File: src/rtl/ped_signal.sv
// rtl/ped_signal.sv - pedestrian WALK/DON'T WALK controller slaved to vehicle red_light
// Grants walk for a full vehicle red phase only and aborts with a fault pulse if red drops early.
module ped_signal #(
   parameter int WALK_TICKS  = 8,
   parameter int CLEAR_TICKS = 6,
   parameter int DEB_CYCLES  = 3
) (
   input  logic       clk,
   input  logic       rst,
   input  logic       tick,
   input  logic       red_light,
   input  logic       btn,
   output logic       walk,
   output logic       dont_walk,
   output logic [3:0] countdown,
   output logic       req_pending,
   output logic       fault
);

   typedef enum logic [1:0] {ST_STOP, ST_WAIT, ST_WALK, ST_CLEAR} state_t;

   localparam logic [3:0] DEB_MAX    = 4'(DEB_CYCLES);
   localparam logic [3:0] WALK_LOAD  = 4'(WALK_TICKS - 1);
   localparam logic [3:0] CLEAR_LOAD = 4'(CLEAR_TICKS - 1);

   state_t     state, state_nx;
   logic       sync1, sync2;
   logic [3:0] deb_cnt;
   logic       press;
   logic       red_q;
   logic       red_rise;
   logic [3:0] cnt, cnt_nx;
   logic       flash, flash_nx;
   logic       abort;

   // Debounce saturates at DEB_MAX so a held button yields exactly one press pulse.
   always_ff @(posedge clk) begin
      if (rst) begin
         sync1   <= 1'b0;
         sync2   <= 1'b0;
         deb_cnt <= 4'd0;
         press   <= 1'b0;
      end else begin
         sync1 <= btn;
         sync2 <= sync1;
         if (!sync2)
            deb_cnt <= 4'd0;
         else if (deb_cnt != DEB_MAX)
            deb_cnt <= deb_cnt + 4'd1;
         press <= sync2 && (deb_cnt == DEB_MAX - 4'd1);
      end
   end

   assign red_rise = red_light & ~red_q;

   always_comb begin
      state_nx = state;
      cnt_nx   = cnt;
      flash_nx = flash;
      abort    = 1'b0;
      case (state)
         ST_STOP: begin
            if (press)
               state_nx = ST_WAIT;
         end
         ST_WAIT: begin
            if (red_rise) begin
               state_nx = ST_WALK;
               cnt_nx   = WALK_LOAD;
            end
         end
         ST_WALK: begin
            if (!red_light) begin
               abort    = 1'b1;
               state_nx = ST_STOP;
               cnt_nx   = 4'd0;
            end else if (tick) begin
               if (cnt == 4'd0) begin
                  state_nx = ST_CLEAR;
                  cnt_nx   = CLEAR_LOAD;
                  flash_nx = 1'b1;
               end else begin
                  cnt_nx = cnt - 4'd1;
               end
            end
         end
         ST_CLEAR: begin
            if (!red_light) begin
               abort    = 1'b1;
               state_nx = ST_STOP;
               cnt_nx   = 4'd0;
               flash_nx = 1'b1;
            end else if (tick) begin
               if (cnt == 4'd0) begin
                  state_nx = ST_STOP;
                  flash_nx = 1'b1;
               end else begin
                  cnt_nx   = cnt - 4'd1;
                  flash_nx = ~flash;
               end
            end
         end
         default: begin
            state_nx = ST_STOP;
            cnt_nx   = 4'd0;
            flash_nx = 1'b1;
         end
      endcase
   end

   // Lamp outputs are decoded from next-state so they change on the same edge as the state.
   always_ff @(posedge clk) begin
      if (rst) begin
         state       <= ST_STOP;
         cnt         <= 4'd0;
         flash       <= 1'b1;
         red_q       <= 1'b1;
         walk        <= 1'b0;
         dont_walk   <= 1'b1;
         countdown   <= 4'd0;
         req_pending <= 1'b0;
         fault       <= 1'b0;
      end else begin
         state       <= state_nx;
         cnt         <= cnt_nx;
         flash       <= flash_nx;
         red_q       <= red_light;
         walk        <= (state_nx == ST_WALK);
         dont_walk   <= (state_nx == ST_CLEAR) ? flash_nx : (state_nx != ST_WALK);
         countdown   <= (state_nx == ST_CLEAR) ? cnt_nx : 4'd0;
         req_pending <= (state_nx == ST_WAIT);
         fault       <= abort;
      end
   end

endmodule
File: config.mk
export PLATFORM = asap7
export DESIGN_NAME = ped_signal
export DESIGN_NICKNAME = d
export VERILOG_FILES = /design/src/rtl/ped_signal.sv
export SDC_FILE = /design/constraint.sdc
export NUM_CORES = 1
export LEC_CHECK = 0
export ABC_CLOCK_PERIOD_IN_PS = 395
export BUFFER_PORTS_ARGS = -buffer_cell BUFx4_ASAP7_75t_R
export CAP_MARGIN = 20
export CORE_UTILIZATION = 30
export CORNER = BC
export DETAILED_ROUTE_END_ITERATION = 8
export GPL_TIMING_DRIVEN = 0
export SYNTH_ARGS = -nofsm -noshare
export SYNTH_HDL_FRONTEND = slang
export SYNTH_SLANG_ARGS = --single-unit
File: constraint.sdc
# times in ps, capacitances in fF
create_clock -name clk -period 395 [get_ports clk]
set_input_delay 19.75 -clock clk [delete_from_list [all_inputs] [get_ports clk]]
set_output_delay 19.75 -clock clk [all_outputs]
set_load 5 [all_outputs]
# After elaboration in Yosys (flattened, before gate mapping)
# Cells that the tools add are included.
# Widths: inputs -> output; s select.
# totals
regBits	23
elab_cells	63
out_inout_bits	8
# op_classes
n_reduce_logical	7
n_eq_ne	9
muxes	26
n_bitwise	6
addsub	2
# ops
op	count
$mux 4	7
$mux 2	8
$pmux 4 s3	1
$eq 2x2->1 const B	4
$mux 1	8
$pmux 2 s4	1
$reduce_or 2->1	4
$not 1->1	5
$add 4x1->4 const B	1
$eq 2x1->1 const B	2
$eq 4x2->1 const B	1
$logic_not 4->1	1
$ne 4x2->1 const B	1
$sub 4x1->4 const B	1
$logic_not 2->1	1
$ne 2x2->1 const B	1
$pmux 1 s2	1
$and 1x1->1	1
$logic_and 1x1->1	1

# Longest topological paths before layout
# Gate-level depths: netlist of run 1.
# depth
word_depth	8
mapped_depth	7
depth_no_buf	5

# Worst setup path before layout of run 1
# No wires, ideal clock.
# synth_timing
path_type	register -> register
startpoint	register state[0]
endpoint	register countdown[3]
t_arrival_ps	168.3
path_slack_ps	211.7
period_less_slack_ps	183.3
stages_incl_launch_ff	7
n_path_buf	1
setup_time_ps	15.0
required_ps	380.0
cell_sequence	DFFHQNx1 > INVx1 > AND4x1 > OA21x2 > BUFx6f > OA21x2 > AND2x2
# synth_between
elab_chain_len	7
# synth_rtl
element	line	rtl
from (decl)	26	state_t state, state_nx;
from (signal assigned)	124	state <= state_nx;
$mux 2 (on tied branches)	94, 78	
$mux 2 (on tied branches)	93, 77	
$mux 2 (on tied branches)	88, 73	
$pmux 2 s4	61	case (state)
$eq 2x2->1	130	countdown <= (state_nx == ST_CLEAR) ? cnt_nx : 4'd0;
$not 1->1 (no line)	--	
$reduce_or 2->1 (no line)	--	
to (signal assigned)	130	
to (decl)	15	output logic [3:0] countdown,
# Parallel ways exist; a longest one is shown, timed or not.
# A chain may end at the register's enable or synchronous reset.

# Final worst setup path of run 1
# Same ends and word-level chain as after synthesis.

==> results.cfg, run 1 <==
[critical_path]
critPathArrivalTime_ps = 224
r2r-start = state[0]
end_kind = register
startpoint = state[0]
path_class = register to register
critPathMaxStageDelay_ps = 52
path_cells = INVx1 > AND4x1 > OA21x2 > BUFx6f > OA21x2 > AND2x2
r2r.worst_path.cells = 6
start_kind = register
cp_max_fo = 7
worst_ep_required_time_ps = 423
cp_slowest_cell = DFFHQNx1
crit_top_cell = OA21x2

[sta]
worst_pin_slew_ps = 47.2
setup_viol = 0
slew_violations = 0
setup_tns_ps = 0
min_period_ps = 196
timing.fmax_ghz = 5.11
hold_viol_final = 0
max_slew_margin = 0.853
finalCritPeriodShare = 0.496
skew_ps = 2.74
rsz0062_at_grt = no

[clocking]
cts.sinks = 23
cts_tree = built
cts_setup_buffers = 0
cts_max_path_buffers = 2
clk_transition_reported_paths_ps = 27
clk_latency_ps = 35
htreeDepth = 1
numCtsBuffers = 3
clockRootBuffer = BUFx2

[yosys]
synth.ff_latch_count = 23
mappedNetlistArea_um2 = 15.1
synth_warnings = 1
ys_seq_area_frac = 0.444
netlist_instances = 116
post_synth.cell_area_avg_um2 = 0.130
synth_nets = 121
yosys.cell_types.count = 27

[drt]
wl_m4_um = 17
top_layer = M5
post_drt_wl_per_cell_um = 1.19
drc_errors = 0
first_pass_iters = 3
m2Wirelength_um = 91
via_per_inst = 5.03
dr_total_vias = 921
drtIter0Drc = 16
m3WireLength_um = 101
route.antenna.remaining_nets = 0
finalWirelength_um = 217

[floorplanning]
die-width_um = 9.10
rows = 25
initial_core_util = 0.319
core_um2 = 47.4
chipHeight_um = 9.10
die_area_um2 = 82.7
io_pins = 13

[min_path]
hold_depth = 3
worstHoldStart = rst
min_path_type = input port to register

[layout]
layout_commonest_cell = INVx1
final_cell_mix = INVx1 (25), DFFHQNx1 (23), AND2x2 (11)
diodes = 0
finalInstanceArea_um2 = 18.1
syn2layout_area_growth_pct = 19.8
nets = 139
drive_above_1_share = 0.391

[placement]
hpwlAfterDp_um = 170
placed_area_um2 = 17.6
portBuffers = 10
gp_congestion = 0.473

[power]
max-vdd-ir-drop_mv = 1.51
powerDensity_mw_per_mm2 = 7480
p_leak_nw = 11.8
power_w = 0.000135

[global_route]
grt_max_degree = 13
grt_pass1_wl_um = 377
grt_overflow = 0
grt_pass1_vias = 891
grt_usage = 0.0368

[job]
maxCapViolations = 0

[run_status]
status = finished, final reports clean
## final cells by class
cell class | count | area, um2
multi-input combinational | 63 | 6.63
fill | 241 | 29.3
buffer | 5 | 0.671
clock buffer | 4 | 0.292
timing repair buffer | 13 | 1.24
tap | 50 | 1.46
inverter | 25 | 1.09
sequential | 23 | 6.71
## kinds of logic after synthesis
logic type,synth area share
DFF,0.444
buffers and inverters,0.117
AOI/OAI and AO/OA,0.208
xor gates and xnor gates,0.0106
and+or+nand+nor,0.220
## repair_timing
action                                 CTS  global route
hold buffers                             3             0
resized for setup                        0             0
endpoints found under the hold margin    4             0
## state kept, by name, summed over array words and instances, names as in the netlist
name         count
cnt              4
countdown        4
deb_cnt          4
state            2
dont_walk        1
fault            1
flash            1
press            1
red_q            1
req_pending      1
sync1            1
sync2            1
walk             1
## per-stage QoR
stage                     hold WS, ps  cells  utilization  worst slack [ps]
after detailed placement         33.4    176        0.371               200
after floorplan                  15.0    116            -               212
after global routing             3.38    183        0.382               196
after global placement           33.7    176        0.371               200
after CTS                        4.71    183        0.382               201
final                            5.23    183        0.382               199
## cell usage after synthesis
| cell type | instances | area, um2 |
|---|---|---|
| INVx1 | 25 | 1.09 |
| DFFHQNx1 | 23 | 6.71 |
| AND2x2 | 11 | 0.962 |
| AND3x1 | 5 | 0.437 |
| OA21x2 | 5 | 0.510 |
| AO21x1 | 4 | 0.350 |
| BUFx6f | 4 | 0.583 |
| OA211x2 | 4 | 0.467 |
| OAI21x1 | 4 | 0.467 |
| OR3x1 | 4 | 0.350 |
| AOI21x1 | 3 | 0.350 |
| NAND2x1 | 3 | 0.262 |
| NOR2x1 | 3 | 0.262 |
| AND4x1 | 2 | 0.204 |
| AND4x2 | 2 | 0.233 |
| OR2x2 | 2 | 0.175 |
| OR3x2 | 2 | 0.204 |
| AND5x1 | 1 | 0.117 |
| AO221x1 | 1 | 0.146 |
| AO221x2 | 1 | 0.160 |
| AO31x2 | 1 | 0.233 |
| AOI211x1 | 1 | 0.175 |
| AOI22x1 | 1 | 0.146 |
| BUFx3 | 1 | 0.0875 |
| OAI22x1 | 1 | 0.146 |
| OR4x2 | 1 | 0.117 |
| XOR2x2 | 1 | 0.160 |
## metal layers
layer	track usage	up-vias
M6	0	0
M4	0.0196	7
M7	0	-
M3	0.0663	28
M5	0.0119	0
M2	0.0820	473
M1	-	413
## power by group
part | total [W] | internal, W | switching, W
clock network | 0.0000395 | 0.0000136 | 0.0000259
registers | 0.0000881 | 0.0000876 | 0.000000500
logic | 0.00000770 | 0.00000377 | 0.00000393
total | 0.000135 | 0.000105 | 0.0000303
## worst max-delay path: cells and delay by family, from the launching register on
kind	cells	cell delay, ps
flops	1	52
compound gates	2	41
simple gates	2	53
buf+inv	2	41
## worst paths after layout
kind | endpoint | slack (ps)
setup / recovery | countdown[3] | 199
hold / removal | sync2 | 5
setup reg to reg | countdown[3] | 199
hold reg to reg | sync2 | 34
Power figures use the tool's default switching activity.
==> inputs of run 2 (changes only) <==
ABC_CLOCK_PERIOD_IN_PS = 200   (was 395)
clock period = 200 ps   (was 395 ps; I/O delays follow)
==> run 2 against run 1 <==
Compared with the run above: register-to-register slack got worse by 190 ps; count of clock-buffer cells in the layout did not move; critical path depth did not move; setup slack got worse by 190 ps; largest cell class unchanged; core utilization rose by 0.31 points; wire length rose by 0.46%; worst hold slack got worse by 3.5 ps; sequential power rose by 98%; combinational power rose by 110%; fmax rose by 0.12%.
==> results.cfg, run 2 (synthesis results as in run 1) <==
[critical_path]
reg2reg_slack_ps = 4
path_class = register to register
r2r-end = countdown[3]
path_depth = 6
r2r-start = state[0]
critPathMaxStageDelay_ps = 52
startpoint = state[0]
r2r.worst_path.cells = 6
end_kind = register
critical-path-top-delay-family = simple AND/OR/NAND/NOR gates
cp_num_buf_inv = 2
worstSetupEndpoint = countdown[3]
crit_top_cell = OA21x2
cp_slowest_cell = DFFHQNx1
start_kind = register
cp_max_fo = 7
worst_ep_required_time_ps = 228
path_cells = INVx1 > AND4x1 > OA21x2 > BUFx6f > OA21x2 > AND2x2
critPathArrivalTime_ps = 224

[placement]
placed_area_um2 = 17.6
gp_congestion = 0.473
portBuffers = 10
hpwlAfterDp_um = 170

[power]
p_int_w = 0.000208
powerDensity_mw_per_mm2 = 14700
switchingPower_w = 0.0000600
pwr-share-clk = 0.291
p_seq_frac = 0.649
comb_power_share = 0.060
swShare = 0.224
max-vdd-ir-drop_mv = 2.99
p_leak_nw = 11.9

[layout]
utilization = 0.385
finalInstanceArea_um2 = 18.2
syn2layout_area_growth_pct = 20.8
nets = 141
layout_commonest_cell = INVx1
diodes = 0
final_cell_mix = INVx1 (25), DFFHQNx1 (23), AND2x2 (11)
drive_above_1_share = 0.400
reg_top3 = cnt: 4 flops, countdown: 4 flops, deb_cnt: 4 flops

[run_status]
status = finished, final reports clean

[job]
maxCapViolations = 0

[sta]
worst_pin_slew_ps = 46.9
rsz0062_at_grt = no
skew_ps = 2.78
timing.fmax_ghz = 5.11
slew_violations = 0
hold_viol_final = 0
setup_viol = 0
setup_tns_ps = 0
hold_slack_ps = 1.77
finalCritPeriodShare = 0.978
max_slew_margin = 0.854
min_period_ps = 196

[floorplanning]
initial_core_util = 0.319
rows = 25
die_area_um2 = 82.7
die-width_um = 9.10
core_um2 = 47.4
io_pins = 13
chipHeight_um = 9.10

[clocking]
cts_max_path_buffers = 2
numCtsBuffers = 3
cts-resized-gates = 0
clk_transition_reported_paths_ps = 27
cts.sinks = 23
clockRootBuffer = BUFx2
htreeDepth = 1
clk_latency_ps = 35
cts_tree = built

[drt]
first_pass_iters = 3
route.antenna.remaining_nets = 0
m2Wirelength_um = 93
drc_errors = 0
m3WireLength_um = 101
top_layer = M5
via_per_inst = 5.03
drtIter0Drc = 18
post_drt_wl_per_cell_um = 1.18
wl_m4_um = 16
dr_total_vias = 930
finalWirelength_um = 218

[global_route]
grt_pass1_vias = 895
grt_usage = 0.0368
grt_max_degree = 13
grt_pass1_wl_um = 379
grt_overflow = 0

[min_path]
min_path_type = input port to register
run 2: cell types whose count changed in the layout (fill, tap and decap cells not counted):
cell   before  now
BUFx2       7    9
run 2: power by group through the flow:
stage	Clock, W	Combinational [W]	Sequential [W]
4_1_cts	0.0000805	0.0000156	0.000174
5_1_grt	0.0000862	0.0000167	0.000174
2_1_floorplan	0	0.0000109	0.000181
3_5_place_dp	0	0.0000139	0.000181
6_report	0.0000779	0.0000160	0.000174
3_3_place_gp	0	0.0000138	0.000181
run 2: what timing repair did:
action | CTS | global route
setup buffers | 0 | 0
hold buffers | 4 | 1
endpoints found under the hold margin | 5 | 1
run 2: worst min-delay path by stage:
stage | from | endpoint | slack (ps) | cells after the start
after floorplan | rst | sync2 | 5 | 1
after global placement | rst | sync2 | 25 | 2
after detailed placement | rst | sync2 | 25 | 2
after CTS | btn | sync1 | 0.3 | 3
after global routing | red_light | fault | 0.5 | 4
final | red_light | fault | 2 | 4
run 2: metal layers:
layer,global-route usage,vias up
M3,0.0663,28
M2,0.0825,478
M4,0.0196,7
M5,0.0119,0
M7,0,-
M6,0,0
M1,-,417
run 2: final cells by class:
type,instances,area [um2]
well taps,50,1.46
clock buffers,4,0.292
inverters,25,1.09
multi-input cells,63,6.63
plain buffers,5,0.671
repair buffers,15,1.39
flip-flops and latches,23,6.71
fillers,240,29.1
run 2: worst register-to-register path, stage by stage, from the launching register on:
cell      delay, ps
DFFHQNx1         52
INVx1            29
AND4x1           39
OA21x2           22
BUFx6f           13
OA21x2           19
AND2x2           16
run 2: stage by stage:
| stage | instances | worst slack [ps] | power, W |
|---|---|---|---|
| 2_1_floorplan | 116 | 16.7 | 0.000192 |
| 3_3_place_gp | 176 | 5.24 | 0.000195 |
| 3_5_place_dp | 176 | 4.80 | 0.000195 |
| 5_1_grt | 185 | 0.731 | 0.000277 |
| 4_1_cts | 184 | 6.00 | 0.000270 |
| 6_report | 185 | 4.37 | 0.000268 |
==> inputs of run 3 (changes only) <==
SETUP_SLACK_MARGIN = 30.0   (was default)
TNS_END_PERCENT = 50   (was default)
==> run 3 against run 2 <==
Compared with the run above: first-iteration DRC count grew 110%; total power grew 25%; sequential share of layout area shrank 2.8 points; critical path type unchanged; critical endpoint unchanged.
==> results.cfg, run 3 (synthesis results as in run 1) <==
[clocking]
clk_transition_reported_paths_ps = 30
clk_latency_ps = 37
numCtsBuffers = 3
cts.sinks = 23
cts_max_path_buffers = 2
htreeDepth = 1
clockRootBuffer = BUFx2
cts_tree = built

[sta]
hold_viol_final = 0
finalCritPeriodShare = 0.838
min_period_ps = 168
slew_violations = 0
setup_viol = 0
worst_pin_slew_ps = 48.5
max_slew_margin = 0.848
rsz0062_at_grt = yes
timing.fmax_ghz = 5.96
skew_ps = 3.36
setup_tns_ps = 0

[power]
comb_power_share = 0.051
p_leak_nw = 14.2
p_seq_frac = 0.520
pwr-share-clk = 0.429
switchingPower_w = 0.0000662
p_int_w = 0.000269
powerDensity_mw_per_mm2 = 16900
swShare = 0.197
max-vdd-ir-drop_mv = 4.44

[global_route]
grt_overflow = 0
grt_pass1_wl_um = 417
grt_pass1_vias = 999
grt_usage = 0.0402
grt_max_degree = 15

[job]
maxCapViolations = 0

[drt]
m2Wirelength_um = 101
post_drt_wl_per_cell_um = 1.22
finalWirelength_um = 240
via_per_inst = 5.25
drtIter0Drc = 38
first_pass_iters = 3
route.antenna.remaining_nets = 0
drc_errors = 0
dr_total_vias = 1029
top_layer = M5
wl_m4_um = 13
m3WireLength_um = 118

[floorplanning]
die-width_um = 9.10
initial_core_util = 0.319
chipHeight_um = 9.10
die_area_um2 = 82.7
rows = 25
io_pins = 13
core_um2 = 47.4

[critical_path]
worstSetupEndpoint = countdown[3]
reg2reg_slack_ps = 32
r2r-start = state[1]
path_class = register to register
startpoint = state[1]
cp_num_buf_inv = 2
cp_max_fo = 6
path_cells = BUFx6f > AND4x2 > OA21x2 > BUFx6f > OA21x2 > AND2x2
critical-path-top-delay-family = simple AND/OR/NAND/NOR gates
r2r-end = countdown[3]
start_kind = register
critPathMaxStageDelay_ps = 46
worst_ep_required_time_ps = 231
critPathArrivalTime_ps = 199
r2r.worst_path.cells = 6
end_kind = register
cp_slowest_cell = DFFHQNx1
path_depth = 6

[layout]
nets = 152
final_cell_mix = INVx1 (24), DFFHQNx1 (21), AND2x2 (11)
syn2layout_area_growth_pct = 31.5
drive_above_1_share = 0.479
num-fill-cells = 241
reg_top3 = cnt: 4 flops, countdown: 4 flops, deb_cnt: 4 flops
final_cells = 196
diodes = 0
layout_commonest_cell = INVx1
finalInstanceArea_um2 = 19.9

[min_path]
worstHoldStart = tick
min_path_type = input port to register

[placement]
portBuffers = 10
hpwlAfterDp_um = 177
gp_congestion = 0.476
place_inst = 176
placed_area_um2 = 17.8

[run_status]
status = finished, final reports clean
[run 3: cell count changes in the layout (fill, tap and decap cells not counted), sizes merged]
| cell | before | now |
|---|---|---|
| BUF | 24 | 35 |
[run 3: worst min path at each step]
stage	end	slack [ps]	cells past startpoint
3_3_place_gp	sync2	25	2
5_1_grt	cnt[0]	2	4
3_5_place_dp	sync2	25	2
6_report	cnt[0]	2	4
4_1_cts	cnt[0]	0.3	4
2_1_floorplan	sync2	5	1
[run 3: through the flow]
step                total power [W]  worst slack, ps  hold WS [ps]  utilization
CTS                        0.000338             30.0         0.334        0.415
detailed placement         0.000195             13.9          25.2        0.375
finish                     0.000335             32.3          1.84        0.419
global route               0.000344             29.1          1.66        0.419
floorplan                  0.000192             24.3          5.21            -
global placement           0.000195             12.9          25.2        0.375
[run 3: power groups by stage]
stage	Combinational (W)	Clock (W)	Sequential, W
final	0.0000171	0.000144	0.000174
after global routing	0.0000179	0.000152	0.000174
after CTS	0.0000171	0.000147	0.000174
after detailed placement	0.0000144	0	0.000181
after global placement	0.0000142	0	0.000181
after floorplan	0.0000113	0	0.000181
[run 3: metal layers]
metal  vias to the layer above  global-route usage
M3                          30              0.0794
M7                           -                   0
M5                           0              0.0141
M6                           0                   0
M1                         439                   -
M2                         549              0.0879
M4                          11              0.0140
[run 3: final cells by class]
cell class | instances | area [um2] | share of cell area
buffer | 5 | 0.671 | 0.0338
multi-input combinational | 63 | 6.82 | 0.344
inverter | 25 | 1.12 | 0.0565
clock buffer | 4 | 0.656 | 0.0330
timing repair buffer | 26 | 2.39 | 0.120
tap | 50 | 1.46 | 0.0734
sequential | 23 | 6.74 | 0.339
[run 3: timing repair]
item / 4_1_cts / 5_1_grt
setup endpoints to repair: 5 / 7
setup buffers: 8 / 2
endpoints found under the hold margin: 5 / 0
hold buffers: 6 / 0
gates resized for setup: 4 / 0
pin swaps: 4 / 5
[run 3: tightest hold or removal path: cells and delay by family]
kind | cells | cell delay (ps)
buffers and inverters | 1 | 11
AOI/OAI and AO/OA | 2 | 16
and+or+nand+nor | 1 | 14
